<file path="config.mk">
export PLATFORM = ihp-sg13g2
export DESIGN_NAME = dff_pipeline
export DESIGN_NICKNAME = d
export VERILOG_FILES = /design/src/rtl/dff_pkg.sv /design/src/rtl/dff_stage.sv /design/src/rtl/dff_pipeline.sv
export SDC_FILE = /design/constraint.sdc
export NUM_CORES = 1
export LEC_CHECK = 0
export BUFFER_PORTS_ARGS = -buffer_cell sg13g2_buf_2
export CORE_ASPECT_RATIO = 1.5
export CORE_MARGIN = 20
export CORE_UTILIZATION = 51
export CTS_CLUSTER_SIZE = 6
export DETAILED_ROUTE_END_ITERATION = 16
export PLACE_DENSITY = 0.79
export SYNTH_ARGS = -nofsm -noshare
export SYNTH_HDL_FRONTEND = slang
export SYNTH_SLANG_ARGS = --single-unit
</file>
<file path="constraint.sdc">
create_clock -name clk -period 1.1 [get_ports clk]
set_clock_uncertainty 0.1 [all_clocks]
set_input_delay 0.165 -clock clk [delete_from_list [all_inputs] [get_ports clk]]
set_output_delay 0.165 -clock clk [all_outputs]
set_load 0.03 [all_outputs]
</file>
<file path="src/rtl/dff_pkg.sv">
// Shared constants and helpers for the dff_pipeline register line.
package dff_pkg;

    localparam int DEF_WIDTH = 8;
    localparam int DEF_DEPTH = 4;

    // Width of an occupancy counter able to hold 0..depth inclusive.
    function automatic int count_width(input int depth);
        return (depth < 1) ? 1 : $clog2(depth + 1);
    endfunction

endpackage

</file>
<file path="src/rtl/dff_stage.sv">
// One pipeline slot: a valid bit plus its data word, with clear, load and hold.
module dff_stage
    import dff_pkg::*;
#(
    parameter int               WIDTH     = DEF_WIDTH,
    parameter logic [WIDTH-1:0] RESET_VAL = '0
) (
    input  logic             clk,
    input  logic             rst,
    input  logic             clear,
    input  logic             load,
    input  logic             v_in,
    input  logic [WIDTH-1:0] data_in,
    output logic             v_out,
    output logic [WIDTH-1:0] data_out
);

    logic             v_d, v_q;
    logic [WIDTH-1:0] data_d, data_q;

    // Clear drops only the valid bit; data is captured only alongside a valid word.
    always_comb begin
        v_d    = v_q;
        data_d = data_q;
        if (clear) begin
            v_d = 1'b0;
        end else if (load) begin
            v_d = v_in;
            if (v_in) begin
                data_d = data_in;
            end
        end
    end

    always_ff @(posedge clk) begin
        if (!rst) begin
            v_q    <= 1'b0;
            data_q <= RESET_VAL;
        end else begin
            v_q    <= v_d;
            data_q <= data_d;
        end
    end

    assign v_out    = v_q;
    assign data_out = data_q;

endmodule

</file>
<file path="src/rtl/dff_pipeline.sv">
// DEPTH-stage register pipeline with valid/ready at both ends, collapsing bubbles,
// synchronous flush and a registered occupancy count.
module dff_pipeline
    import dff_pkg::*;
#(
    parameter int               WIDTH     = DEF_WIDTH,
    parameter int               DEPTH     = DEF_DEPTH,
    parameter logic [WIDTH-1:0] RESET_VAL = '0
) (
    input  logic                          clk,
    input  logic                          rst,
    input  logic                          flush,
    input  logic                          in_valid,
    output logic                          in_ready,
    input  logic [WIDTH-1:0]              d,
    output logic                          out_valid,
    input  logic                          out_ready,
    output logic [WIDTH-1:0]              q,
    output logic [count_width(DEPTH)-1:0] count
);

    localparam int CNT_W = count_width(DEPTH);

    if (DEPTH < 1) begin : g_bad_depth
        $error("dff_pipeline: DEPTH must be at least 1");
    end

    logic [DEPTH-1:0] v;
    logic [DEPTH-1:0] acc;
    logic [WIDTH-1:0] data [DEPTH];
    logic             in_fire, out_fire;
    logic [CNT_W-1:0] count_d, count_q;

    // True when every stage from i up to the output end holds a word.
    function automatic logic tail_full(input logic [DEPTH-1:0] vv, input int i);
        logic [DEPTH-1:0] m;
        m = {DEPTH{1'b1}} << i;
        return (vv & m) == m;
    endfunction

    // Stage i can take a word unless it and everything ahead is full and stalled;
    // evaluated per stage so the chain has no bit-to-bit feedback.
    always_comb begin
        acc = '0;
        for (int i = 0; i < DEPTH; i++) begin
            acc[i] = out_ready | ~tail_full(v, i);
        end
    end

    assign in_ready  = acc[0] & ~flush;
    assign out_valid = v[DEPTH-1];
    assign q         = data[DEPTH-1];
    assign in_fire   = in_valid & in_ready;
    assign out_fire  = out_valid & out_ready;

    for (genvar g = 0; g < DEPTH; g++) begin : g_stage
        logic             v_src;
        logic [WIDTH-1:0] d_src;
        if (g == 0) begin : g_head
            assign v_src = in_valid;
            assign d_src = d;
        end else begin : g_body
            assign v_src = v[g-1];
            assign d_src = data[g-1];
        end
        dff_stage #(
            .WIDTH     (WIDTH),
            .RESET_VAL (RESET_VAL)
        ) u_stage (
            .clk      (clk),
            .rst      (rst),
            .clear    (flush),
            .load     (acc[g]),
            .v_in     (v_src),
            .data_in  (d_src),
            .v_out    (v[g]),
            .data_out (data[g])
        );
    end

    always_comb begin
        count_d = count_q + CNT_W'(in_fire) - CNT_W'(out_fire);
        if (flush) begin
            count_d = '0;
        end
    end

    always_ff @(posedge clk) begin
        if (!rst) begin
            count_q <= '0;
        end else begin
            count_q <= count_d;
        end
    end

    assign count = count_q;

endmodule

</file>
==> results of run 1 <==
[sequential cells by signal, summed over array words and instances (netlist names)]
| signal | count |
|---|---|
| count | 3 |
| g_stage.u_stage.v_out | 4 |
| g_stage.u_stage.data_out | 32 |
[worst reg2reg max path, stage by stage (launching register included)]
cell and delay (ns):
dfrbpq_2 0.19, nand3b_1 0.05, buf_2 0.08, buf_1 0.09, nand3b_1 0.12, buf_8 0.12
mux2_1 0.14, and2_1 0.09
[metrics by stage]
step	power [mW]	setup WS (ns)	hold slack [ns]	cell area (um2)	util
5_1_grt	2.79	-0.0908	0.00223	4080	0.666
3_3_place_gp	2.06	0.0186	0.197	3870	0.632
2_1_floorplan	2.03	-0.0189	0.168	3540	-
6_report	2.71	-0.00562	0.0170	4080	0.666
4_1_cts	2.73	-0.0440	0.00812	4080	0.667
3_5_place_dp	2.06	-0.0164	0.203	3870	0.632
[where the power goes]
group	total (mW)	internal (mW)	switching (mW)
Clock	0.672	0.363	0.308
Sequential	1.94	1.94	0.00639
Combinational	0.0945	0.0382	0.0562
[routing by layer]
| layer | track usage | vias to the layer above | wire length [um] |
|---|---|---|---|
| Metal5 | 0 | - | 0 |
| Metal2 | 0.131 | 486 | 2690 |
| Metal3 | 0.0719 | 13 | 1800 |
| Metal4 | 0 | 0 | 69 |
| Metal1 | - | 716 | - |
[final cells by class]
cell class / instances / area (um2)
tie cells: 39 / 283
fillers: 301 / 2050
inverters: 6 / 32.7
clock buffers: 15 / 174
repair buffers: 43 / 437
clock inverters: 1 / 5.44
flip-flops and latches: 39 / 1910
multi-input cells: 107 / 1230
[placed cells by master, fill, tap and decap left out]
cell      Yosys  layout
a21oi_1      13      13
a22oi_1       1       1
and2_1       24      24
and3_1        2       2
and4_1        1       1
buf_1         2      15
buf_2         3      29
buf_4         2      10
buf_8         0       4
dfrbpq_1     39      37
dfrbpq_2      0       2
inv_1         6       7
mux2_1       26      26
nand2_1       1       1
nand2b_1      3       3
nand3_1       8       8
nand3b_1      2       2
nand4_1       1       1
nor2_1        7       7
nor2b_1       4       4
nor3_1        2       2
nor3_2        1       1
o21ai_1       9       9
or2_2         1       1
tiehi         1      39
xnor2_1       1       1
[cells by family after synthesis]
group / count (synthesis)
AO/OA/AOI/OAI: 23
XOR/XNOR: 1
buffers and inverters: 14
flip-flops: 39
multiplexers: 26
other: 1
AND/OR/NAND/NOR: 57
[final timing paths]
kind                                                     from                                           to  depth (start not counted)
hold reg to reg   g_stage[0].u_stage.data_out[3]$_SDFFE_PN0P_  g_stage[0].u_stage.data_out[3]$_SDFFE_PN0P_                          2
setup reg to reg        g_stage[3].u_stage.v_out$_SDFFE_PP0P_  g_stage[2].u_stage.data_out[5]$_SDFFE_PN0P_                          7
hold / removal                                           d[3]  g_stage[0].u_stage.data_out[3]$_SDFFE_PN0P_                          3
setup / recovery        g_stage[3].u_stage.v_out$_SDFFE_PP0P_                                     in_ready                          5
[repair_timing]
item / 4_1_cts / 5_1_grt
resized for setup: 2 / 3
pin swaps: 3 / 5
setup endpoints to repair: 1 / 33
setup buffers: 4 / 0
hold buffers: 0 / 0
==> metrics.md, run 1 <==
| Metric | Value |
|---|---|
| Outcome | `finished, violations left` |
| Failing checks | `setup timing` |
| Worst EP required | `0.83 ns` |
| Yosys top cell area share | `0.585` |
| Final Wtd Congestion | `0.473` |
| Crit Path Category | `reg2out` |
| Max-fanout violation count | `0` |
| Rel. slew slack | `0.914` |
| XOR/XNOR Fraction of Synth Area | `0.00444` |
| Crit share post-route | `1.01` |
| Max FO, Critical Path | `4` |
| Setup-failing EPs final | `2` |
| Largest family of logic cells by synthesized area | `simple AND/OR/NAND/NOR gates` |
| RSZ-0062 raised after global routing | `yes` |
| Simple logic cell fraction of the synthesized area | `0.163` |
| IO Count | `26` |
| Crit-path most repeated cell | `buf_2` |
| Vias per cell | `4.86` |
| Minimum clock period | `1.11 ns` |
| Final antenna-violating net count | `0` |
| Initial DRC count | `53` |
| Post-synthesis sequential area ratio | `0.585` |
| Max incr delay on CP | `0.20 ns` |
| Clock insertion delay at the later pin of the skew report | `0.22 ns` |
| Die area | `0.0145 mm2` |
| Worst-margin pin slew | `0.217 ns` |
| Startpoint types | `flip-flop` |
| WL/cell | `18.2 um` |
| Post-Syn Instances | `161` |
| Clock transition at path regs | `0.04 ns` |
| Die width | `105 um` |
| Clk buf depth | `2` |
| Post-Synthesis Mean Instance Area | `20.3 um2` |
| Final Max Tran Viols | `0` |
| Dominant synthesized flop cell | `dfrbpq_1` |
| TritonCTS clock tree | `built` |
| Netlist cell types | `25` |
| Cell taking the most area after synthesis | `dfrbpq_1` |
| Core area | `0.00612 mm2` |
| Crit. End Element | `primary output` |
| CP Data Arrival Time | `0.84 ns` |
| Placed insts | `231` |
| Initial antenna violation count | `0` |
| Slowest cell on crit path | `dfrbpq_2` |
| Total congestion overflow | `0` |
| Ys Warns | `1` |
| Num Clock Sinks | `39` |
| Largest net degree at the start of global routing | `9` |
| Synth area leaders | `dfrbpq_1 59%, mux2_1 14%, and2_1 6.7%, a21oi_1 3.6%, o21ai_1 2.5%` |
| Row count | `25` |
| Layout cell share with drive strength beyond 1 | `0.188` |
| CTS H-tree lvls | `3` |
| Detailed placement HPWL | `3760 um` |
| CTS Buf Count | `9` |
| Reg2Reg Setup Slack | `0 ns` |
| Mapped Area | `0.00327 mm2` |
| Area grow syn2layout | `24.8%` |
| Min setup slack post-route | `-0.00562 ns` |
| Worst Hold Class | `in2reg` |
| Starting Density | `0.533` |
| Clock Tree Root | `buf_4` |
| DR DRC count | `0` |
| IO buf count | `25` |
| CP cell instances | `nand3b_1 > buf_2 > nor3_2 > nor2_1 > buf_2` |
| Vias | `1215` |
| Compound-gate portion of the synthesized area | `0.0644` |
| PwrDens | `665 mW/mm2` |
| Lkg Pwr | `149 nW` |
| Max rail drop VDD | `7.20 mV` |
| #FFs+latches synth | `39` |
| Max Fclk | `904 MHz` |
| CP delay by family, top | `simple AND/OR/NAND/NOR gates` |
| Post-synthesis mux area share | `0.144` |
| Vias in the first global route | `1311` |
| Top post-synthesis cells by count | `39 x dfrbpq_1, 26 x mux2_1, 24 x and2_1` |
| Worst Path Buf+Inv | `2` |
| First-pass GRT wire length | `7680 um` |
| Final hold vios | `0` |
| GR Util All Layers | `0.0491` |
| Setup_tns | `-0.00567 ns` |
| Height of the die | `138 um` |
| Post-Layout Cell Count | `250` |
| Initial DRT Pass Iterations | `4` |
| WL final | `4560 um` |
| Max-cap check violation count | `0` |
| Ant diodes | `0` |
| # Taps | `0` |
| Final #Nets | `258` |
| Most common cell in the netlist | `dfrbpq_1` |
Power figures use the tool's default switching activity.
==> run 2: changes to the inputs <==
--- a/config.mk
+++ b/config.mk
@@ -5,13 +5,14 @@
 export SDC_FILE = /design/constraint.sdc
 export NUM_CORES = 1
 export LEC_CHECK = 0
+export ABC_AREA = 1
 export BUFFER_PORTS_ARGS = -buffer_cell sg13g2_buf_2
 export CORE_ASPECT_RATIO = 1.5
 export CORE_MARGIN = 20
-export CORE_UTILIZATION = 51
+export CORE_UTILIZATION = 50
 export CTS_CLUSTER_SIZE = 6
 export DETAILED_ROUTE_END_ITERATION = 16
-export PLACE_DENSITY = 0.79
+export PLACE_DENSITY = 0.78
 export SYNTH_ARGS = -nofsm -noshare
 export SYNTH_HDL_FRONTEND = slang
 export SYNTH_SLANG_ARGS = --single-unit
==> run 2 against run 1 <==
  * The flow still finishes with violations (setup timing)
  * Synthesized area fell by 3.7%
  * Critical path depth increased by 4
  * Sequential share of layout area is 0.54 points lower
  * Power rose by 0.14%
  * Routed wire length up 9.7%
  * Worst hold slack better by 0.025 ns
  * Maximum frequency down 6.2%
  * Global-route usage grew 0.19 points
  * Core utilization rose by 4.0 points
  * Non-clock buffer count up 18
  * Clock power is 11% lower
  * Largest power group unchanged
==> metrics.md, run 2 <==
| Metric | Value |
|---|---|
| Outcome | `finished, violations left` |
| Failing checks | `setup timing` |
| Max Fclk | `849 MHz (-6.2%)` |
| Worst EP required | `1.11 ns (+0.28 ns)` |
| Final hold vios | `0 (unchanged)` |
| Setup-failing EPs final | `10 (+8)` |
| # Taps | `0 (unchanged)` |
| Post-synthesis sequential area ratio | `0.608 (+0.0226)` |
| Post-Layout Cell Count | `287 (+15%)` |
| Final antenna-violating net count | `0 (unchanged)` |
| Placed insts | `269 (+16%)` |
| Die area | `0.0144 mm2 (-1.2%)` |
| Clock transition at path regs | `0.04 ns (about the same)` |
| Final #Nets | `301 (+17%)` |
| First-pass GRT wire length | `7830 um (+2.0%)` |
| Crit share post-route | `1.07 (+0.0661)` |
| Area grow syn2layout | `31.0%` |
| Max reg flops | `32 (unchanged)` |
| Post-Syn Instances | `190 (+18%)` |
| WL final | `5000 um (+9.7%)` |
| Vias | `1418 (+17%)` |
| Crit Path Category | `reg2reg` |
| Max-cap check violation count | `0 (unchanged)` |
| Row count | `24 (-4.0%)` |
| Final Max Tran Viols | `0 (unchanged)` |
| Commonest non-fill, non-tap cell in the layout | `inv_1` |
| Minimum clock period | `1.18 ns (+0.0727 ns)` |
| Lkg Pwr | `129 nW (-13%)` |
| Setup_tns | `-0.238 ns (-0.232 ns)` |
| #FFs+latches synth | `39 (unchanged)` |
| Hold buffer count at CTS | `0 (unchanged)` |
| Synth area leaders | `dfrbpq_1 61%, a21oi_1 10%, o21ai_1 9.5%, inv_1 7.3%, buf_1 2.5%` |
| Mapped Area | `0.00314 mm2 (-3.7%)` |
| Dpl ws | `-0.0605 ns (-0.0441 ns)` |
| Clk buf depth | `2 (unchanged)` |
| Startpoint types | `flip-flop` |
| Clock Tree Root | `buf_4` |
| Post-Synthesis Mean Instance Area | `16.5 um2 (-18%)` |
| Num Clock Sinks | `39 (unchanged)` |
| Initial DRT Pass Iterations | `4 (unchanged)` |
| Worst Path Buf+Inv | `1 (-1)` |
| Initial DRC count | `82 (+55%)` |
| Max FO, Critical Path | `4 (unchanged)` |
| Ant diodes | `0 (unchanged)` |
| CP delay by family, top | `simple AND/OR/NAND/NOR gates` |
| Finished layout cell area | `0.00412 mm2 (+1.1%)` |
| DR DRC count | `0 (unchanged)` |
| Max rail drop VDD | `4.04 mV (-44%)` |
| Vias in the first global route | `1381 (+5.3%)` |
| Yosys top cell area share | `0.608 (+0.0226)` |
| Cell taking the most area after synthesis | `dfrbpq_1` |
| IO Count | `26 (unchanged)` |
| Top post-synthesis cells by count | `42 x inv_1, 39 x dfrbpq_1, 36 x a21oi_1` |
| Total congestion overflow | `0 (unchanged)` |
| Dpl cell area | `0.00379 mm2 (-2.2%)` |
| Most common cell in the netlist | `inv_1` |
| CTS Buf Count | `9 (unchanged)` |
| Dominant synthesized flop cell | `dfrbpq_1` |
| Commonest cells after routing, fill and taps aside | `43 x inv_1, 39 x tiehi, 38 x dfrbpq_1` |
| Vias per cell | `4.94 (+1.7%)` |
| Slowest cell on crit path | `dfrbpq_2` |
| Detailed placement HPWL | `3650 um (-2.8%)` |
| PwrDens | `658 mW/mm2 (-0.91%)` |
| Max-fanout violation count | `0 (unchanged)` |
| Final Wtd Congestion | `0.473 (unchanged)` |
| Die width | `105 um (-0.56%)` |
| Netlist cell types | `24 (-4.0%)` |
| RSZ-0062 raised after global routing | `yes` |
| Min setup slack post-route | `-0.0783 ns (-0.0727 ns)` |
| Ys Warns | `1 (unchanged)` |
| CTS H-tree lvls | `3 (unchanged)` |
| Initial antenna violation count | `0 (unchanged)` |
| TritonCTS clock tree | `built` |
| Worst Hold Class | `in2reg` |
| Clock insertion delay at the later pin of the skew report | `0.22 ns (about the same)` |
| Core area | `0.00584 mm2 (-4.7%)` |
| CP cell instances | `inv_2 > nor2_2 > nand4_1 > nand3_1 > nand2b_2 > xnor2_1 > nand2_2 > nand3_1 > nor2b_2` |
| GR Util All Layers | `0.0511 (+0.00195)` |
| Crit-path most repeated cell | `nand3_1` |
| Largest net degree at the start of global routing | `9 (unchanged)` |
| Height of the die | `137 um (-0.64%)` |
| Worst-margin pin slew | `0.164 ns (-0.0522 ns)` |
| Crit. End Element | `flip-flop` |
| Layout cell share with drive strength beyond 1 | `0.220 (+0.0315)` |
| Rel. slew slack | `0.934 (+0.0208)` |
| Starting Density | `0.539 (+0.00553)` |
| IO buf count | `25 (unchanged)` |
| CP Data Arrival Time | `1.19 ns (+0.35 ns)` |
| WL/cell | `17.4 um (-4.5%)` |
| Max incr delay on CP | `0.19 ns (about the same)` |
run 2: cell count changes after synthesis, moves of 9 or more:
cell / before / now
and2_1: 24 / 1
o21ai_1: 9 / 33
a21oi_1: 13 / 36
mux2_1: 26 / 0
buf_1: 2 / 11
inv_1: 6 / 42
run 2: kinds of logic (layout without fill, tap and decap cells):
group / after synthesis / in the layout / share of synthesized area
buf+inv: 55 / 114 / 0.105
simple gates: 23 / 23 / 0.0721
flops: 39 / 39 / 0.608
xor+xnor: 2 / 2 / 0.00923
other cells: 1 / 39 / 0.00231
compound gates: 70 / 70 / 0.204
run 2: final cells by class:
cell class                      instances  area (um2)
Sequential cell                        39        1910
Fill cell                             279        1710
Multi-Input combinational cell         95         911
Timing Repair Buffer                   61         642
Tie cell                               39         283
Inverter                               43         236
Clock buffer                            9         131
Clock inverter                          1        5.44
run 2: tightest hold or removal path: cells and delay by family:
| family | cells | cell delay [ns] |
|---|---|---|
| buffers and inverters | 1 | 0.09 |
| AOI/OAI and AO/OA | 2 | 0.08 |
run 2: repair_timing:
item / 4_1_cts / 5_1_grt
pin swaps: 3 / 3
setup buffers: 2 / 6
setup endpoints to repair: 6 / 24
gates resized for setup: 5 / 14
run 2: power by group:
part           total [mW]  internal [mW]  switching, mW
combinational       0.143         0.0626         0.0808
sequential           1.97           1.96         0.0121
clock               0.597          0.302          0.295
total                2.71           2.33          0.388
run 2: stage by stage:
| step | total power [mW] | hold slack, ns | util |
|---|---|---|---|
| 5_1_grt | 2.81 | 0.0239 | 0.706 |
| 2_1_floorplan | 2.07 | 0.168 | - |
| 4_1_cts | 2.71 | 0.0305 | 0.678 |
| 3_3_place_gp | 2.10 | 0.174 | 0.649 |
| 6_report | 2.71 | 0.0415 | 0.706 |
| 3_5_place_dp | 2.11 | 0.179 | 0.649 |
run 2: metal layers:
metal / vias up / track usage / wire length [um]
Metal1: 795 / - / -
Metal2: 593 / 0.148 / 3190
Metal3: 30 / 0.0657 / 1720
Metal4: 0 / 0 / 80
Metal5: - / 0 / 0
run 2: worst paths after layout:
kind / startpoint / to / slack, ns / depth (start not counted)
worst max-delay path: g_stage[3].u_stage.v_out$_SDFFE_PP0P_ / count[2]$_SDFF_PP0_ / -0.08 / 9
worst min-delay path: rst / g_stage[1].u_stage.data_out[6]$_SDFFE_PN0P_ / 0.04 / 3
worst max register to register: g_stage[3].u_stage.v_out$_SDFFE_PP0P_ / count[2]$_SDFF_PP0_ / -0.08 / 9
worst min register to register: g_stage[3].u_stage.data_out[5]$_SDFFE_PN0P_ / g_stage[3].u_stage.data_out[5]$_SDFFE_PN0P_ / 0.19 / 2
==> run 3: changes to the inputs <==
--- a/config.mk
+++ b/config.mk
@@ -12,7 +12,7 @@
 export CORE_UTILIZATION = 50
 export CTS_CLUSTER_SIZE = 6
 export DETAILED_ROUTE_END_ITERATION = 16
-export PLACE_DENSITY = 0.78
+export PLACE_DENSITY_LB_ADDON = 0.1
 export SYNTH_ARGS = -nofsm -noshare
 export SYNTH_HDL_FRONTEND = slang
 export SYNTH_SLANG_ARGS = --single-unit
==> run 3 against run 2 <==
  * The flow still finishes with violations (setup timing)
  * Design area is 1.1% lower
  * Critical path type unchanged
  * Global-route usage is 0.26 points lower
  * Maximum frequency is 0.75% higher
  * Register-to-register slack hardly changed
  * Setup slack better by 0.0087 ns
  * Sequential power hardly changed
  * Largest power group unchanged
  * Critical path depth stayed put
  * Routed wire length is 6.0% lower
==> metrics.md, run 3 (synthesis results as in run 2) <==
| Metric | Value |
|---|---|
| Final Wtd Congestion | `0.486 (+2.7%)` |
| Total congestion overflow | `0 (unchanged)` |
| Commonest cells after routing, fill and taps aside | `43 x inv_1, 39 x tiehi, 38 x dfrbpq_1` |
| Worst R2R End | `count[1]$_SDFF_PP0_` |
| Final hold vios | `0 (unchanged)` |
| Height of the die | `137 um (unchanged)` |
| Max-cap check violation count | `0 (unchanged)` |
| Failing checks | `setup timing` |
| Max incr delay on CP | `0.19 ns (about the same)` |
| Vias per cell | `4.70 (-5.0%)` |
| Initial DRT Pass Iterations | `4 (unchanged)` |
| Die width | `105 um (unchanged)` |
| Clock insertion delay at the later pin of the skew report | `0.22 ns (about the same)` |
| Num Clock Sinks | `39 (unchanged)` |
| Max-fanout violation count | `0 (unchanged)` |
| Crit Path Category | `reg2reg` |
| RSZ-0062 raised after global routing | `yes` |
| Final Max Tran Viols | `0 (unchanged)` |
| Clock Tree Root | `buf_4` |
| Commonest non-fill, non-tap cell in the layout | `inv_1` |
| Hold Path Cell Cnt | `3 (unchanged)` |
| Largest net degree at the start of global routing | `9 (unchanged)` |
| CTS Buf Count | `9 (unchanged)` |
| CP cell instances | `inv_2 > nor2_2 > nand4_1 > nand3_1 > nand2b_2 > xnor2_1 > buf_1 > o21ai_1 > nor2b_1` |
| Worst-margin pin slew | `0.160 ns (-0.00449 ns)` |
| Die area | `0.0144 mm2 (unchanged)` |
| R2R depth | `9 (unchanged)` |
| Initial antenna violation count | `0 (unchanged)` |
| Crit. End Element | `flip-flop` |
| Lkg Pwr | `125 nW (-3.4%)` |
| Vias | `1343 (-5.3%)` |
| R2R Path Start | `g_stage[3].u_stage.v_out$_SDFFE_PP0P_` |
| # Taps | `0 (unchanged)` |
| Min setup slack post-route | `-0.0696 ns (+0.00874 ns)` |
| HP Start | `in_valid` |
| Area grow syn2layout | `29.5%` |
| Initial DRC count | `88 (+7.3%)` |
| Worst Path Buf+Inv | `2 (+1)` |
| Max rail drop VDD | `8.67 mV (+110%)` |
| CP delay by family, top | `simple AND/OR/NAND/NOR gates` |
| Starting Density | `0.539 (unchanged)` |
| Hold WS | `0.0482 ns (+0.00668 ns)` |
| FILL cells | `314 (+13%)` |
| Final #Nets | `300 (-0.33%)` |
| Slowest cell on crit path | `dfrbpq_2` |
| Reg2Reg Setup Slack | `-0.07 ns (about the same)` |
| First-pass GRT wire length | `7510 um (-4.1%)` |
| Crit share post-route | `1.06 (-0.00795)` |
| Hold Path End | `g_stage[0].u_stage.v_out$_SDFFE_PP0P_` |
| Row count | `24 (unchanged)` |
| Max FO, Critical Path | `4 (unchanged)` |
| Detailed placement HPWL | `3530 um (-3.4%)` |
| GR Util All Layers | `0.0485 (-0.00260)` |
| Outcome | `finished, violations left` |
| IO Count | `26 (unchanged)` |
| Post-Layout Cell Count | `286 (-0.35%)` |
| Core area | `0.00584 mm2 (unchanged)` |
| Setup-failing EPs final | `3 (-7)` |
| Total stage count of the critical path | `9 (unchanged)` |
| TritonCTS clock tree | `built` |
| Minimum clock period | `1.17 ns (-0.00874 ns)` |
| Worst EP required | `1.11 ns (about the same)` |
| Worst Hold Class | `in2reg` |
| WL/cell | `16.4 um (-5.7%)` |
| CP Data Arrival Time | `1.18 ns (about the same)` |
| Layout cell share with drive strength beyond 1 | `0.210 (-0.00972)` |
| Max Fclk | `855 MHz (+0.75%)` |
| Clk buf depth | `2 (unchanged)` |
| IO buf count | `25 (unchanged)` |
| Hold buffer count at CTS | `0 (unchanged)` |
| Rel. slew slack | `0.936 (+0.00179)` |
| CTS H-tree lvls | `3 (unchanged)` |
| Vias in the first global route | `1296 (-6.2%)` |
| Setup_tns | `-0.205 ns (+0.0327 ns)` |
| PwrDens | `663 mW/mm2 (+0.62%)` |
| Final antenna-violating net count | `0 (unchanged)` |
| Startpoint types | `flip-flop` |
| WL final | `4700 um (-6.0%)` |
| Max reg flops | `32 (unchanged)` |
| Placed insts | `272 (+1.1%)` |
| DR DRC count | `0 (unchanged)` |
| Clock transition at path regs | `0.04 ns (about the same)` |
| Ant diodes | `0 (unchanged)` |
-- run 3: worst max-delay path by stage --
| stage | slack [ns] | from | to |
|---|---|---|---|
| finish | -0.07 | g_stage[3].u_stage.v_out$_SDFFE_PP0P_ | count[1]$_SDFF_PP0_ |
| global route | -0.18 | g_stage[3].u_stage.v_out$_SDFFE_PP0P_ | count[2]$_SDFF_PP0_ |
| CTS | -0.07 | g_stage[3].u_stage.v_out$_SDFFE_PP0P_ | in_ready |
| detailed placement | -0.08 | out_ready | count[2]$_SDFF_PP0_ |
| global placement | -0.04 | out_ready | g_stage[0].u_stage.data_out[4]$_SDFFE_PN0P_ |
| floorplan | -0.16 | g_stage[3].u_stage.v_out$_SDFFE_PP0P_ | count[2]$_SDFF_PP0_ |
-- run 3: cell type report --
| cell class | count | area, um2 | area share |
|---|---|---|---|
| timing repair buffer | 60 | 591 | 0.145 |
| clock buffer | 9 | 131 | 0.0321 |
| clock inverter | 1 | 5.44 | 0.00134 |
| tie | 39 | 283 | 0.0695 |
| inverter | 43 | 236 | 0.0579 |
| sequential | 39 | 1910 | 0.469 |
| multi-input combinational | 95 | 914 | 0.224 |
-- run 3: through the flow --
| stage | area, um2 | utilization | setup WS [ns] | total power [mW] |
|---|---|---|---|---|
| after floorplan | 3460 | - | -0.162 | 2.07 |
| after global placement | 3800 | 0.651 | -0.0423 | 2.11 |
| after detailed placement | 3800 | 0.651 | -0.0798 | 2.11 |
| after CTS | 3970 | 0.680 | -0.0743 | 2.71 |
| after global routing | 4070 | 0.698 | -0.178 | 2.79 |
| final | 4070 | 0.698 | -0.0696 | 2.70 |
-- run 3: power breakdown --
group,internal [mW],switching [mW]
clock network,0.302,0.290
registers,1.96,0.0110
logic,0.0561,0.0787
-- run 3: layer usage --
metal / GRT usage / routed length [um]
Metal2: 0.135 / 2770
Metal3: 0.0664 / 1870
Metal4: 0 / 55
Metal5: 0 / 0
-- run 3: worst register-to-register path, stage delays in order (launching register included) --
cell	delay (ns)
dfrbpq_2	0.19
inv_2	0.03
nor2_2	0.05
nand4_1	0.13
nand3_1	0.09
nand2b_2	0.10
xnor2_1	0.14
buf_1	0.09
o21ai_1	0.09
nor2b_1	0.05
-- run 3: what timing repair did --
item	in CTS	in global routing
gates resized for setup	6	13
pin swaps	1	1
setup buffers	1	3
endpoints found under the setup margin	6	25
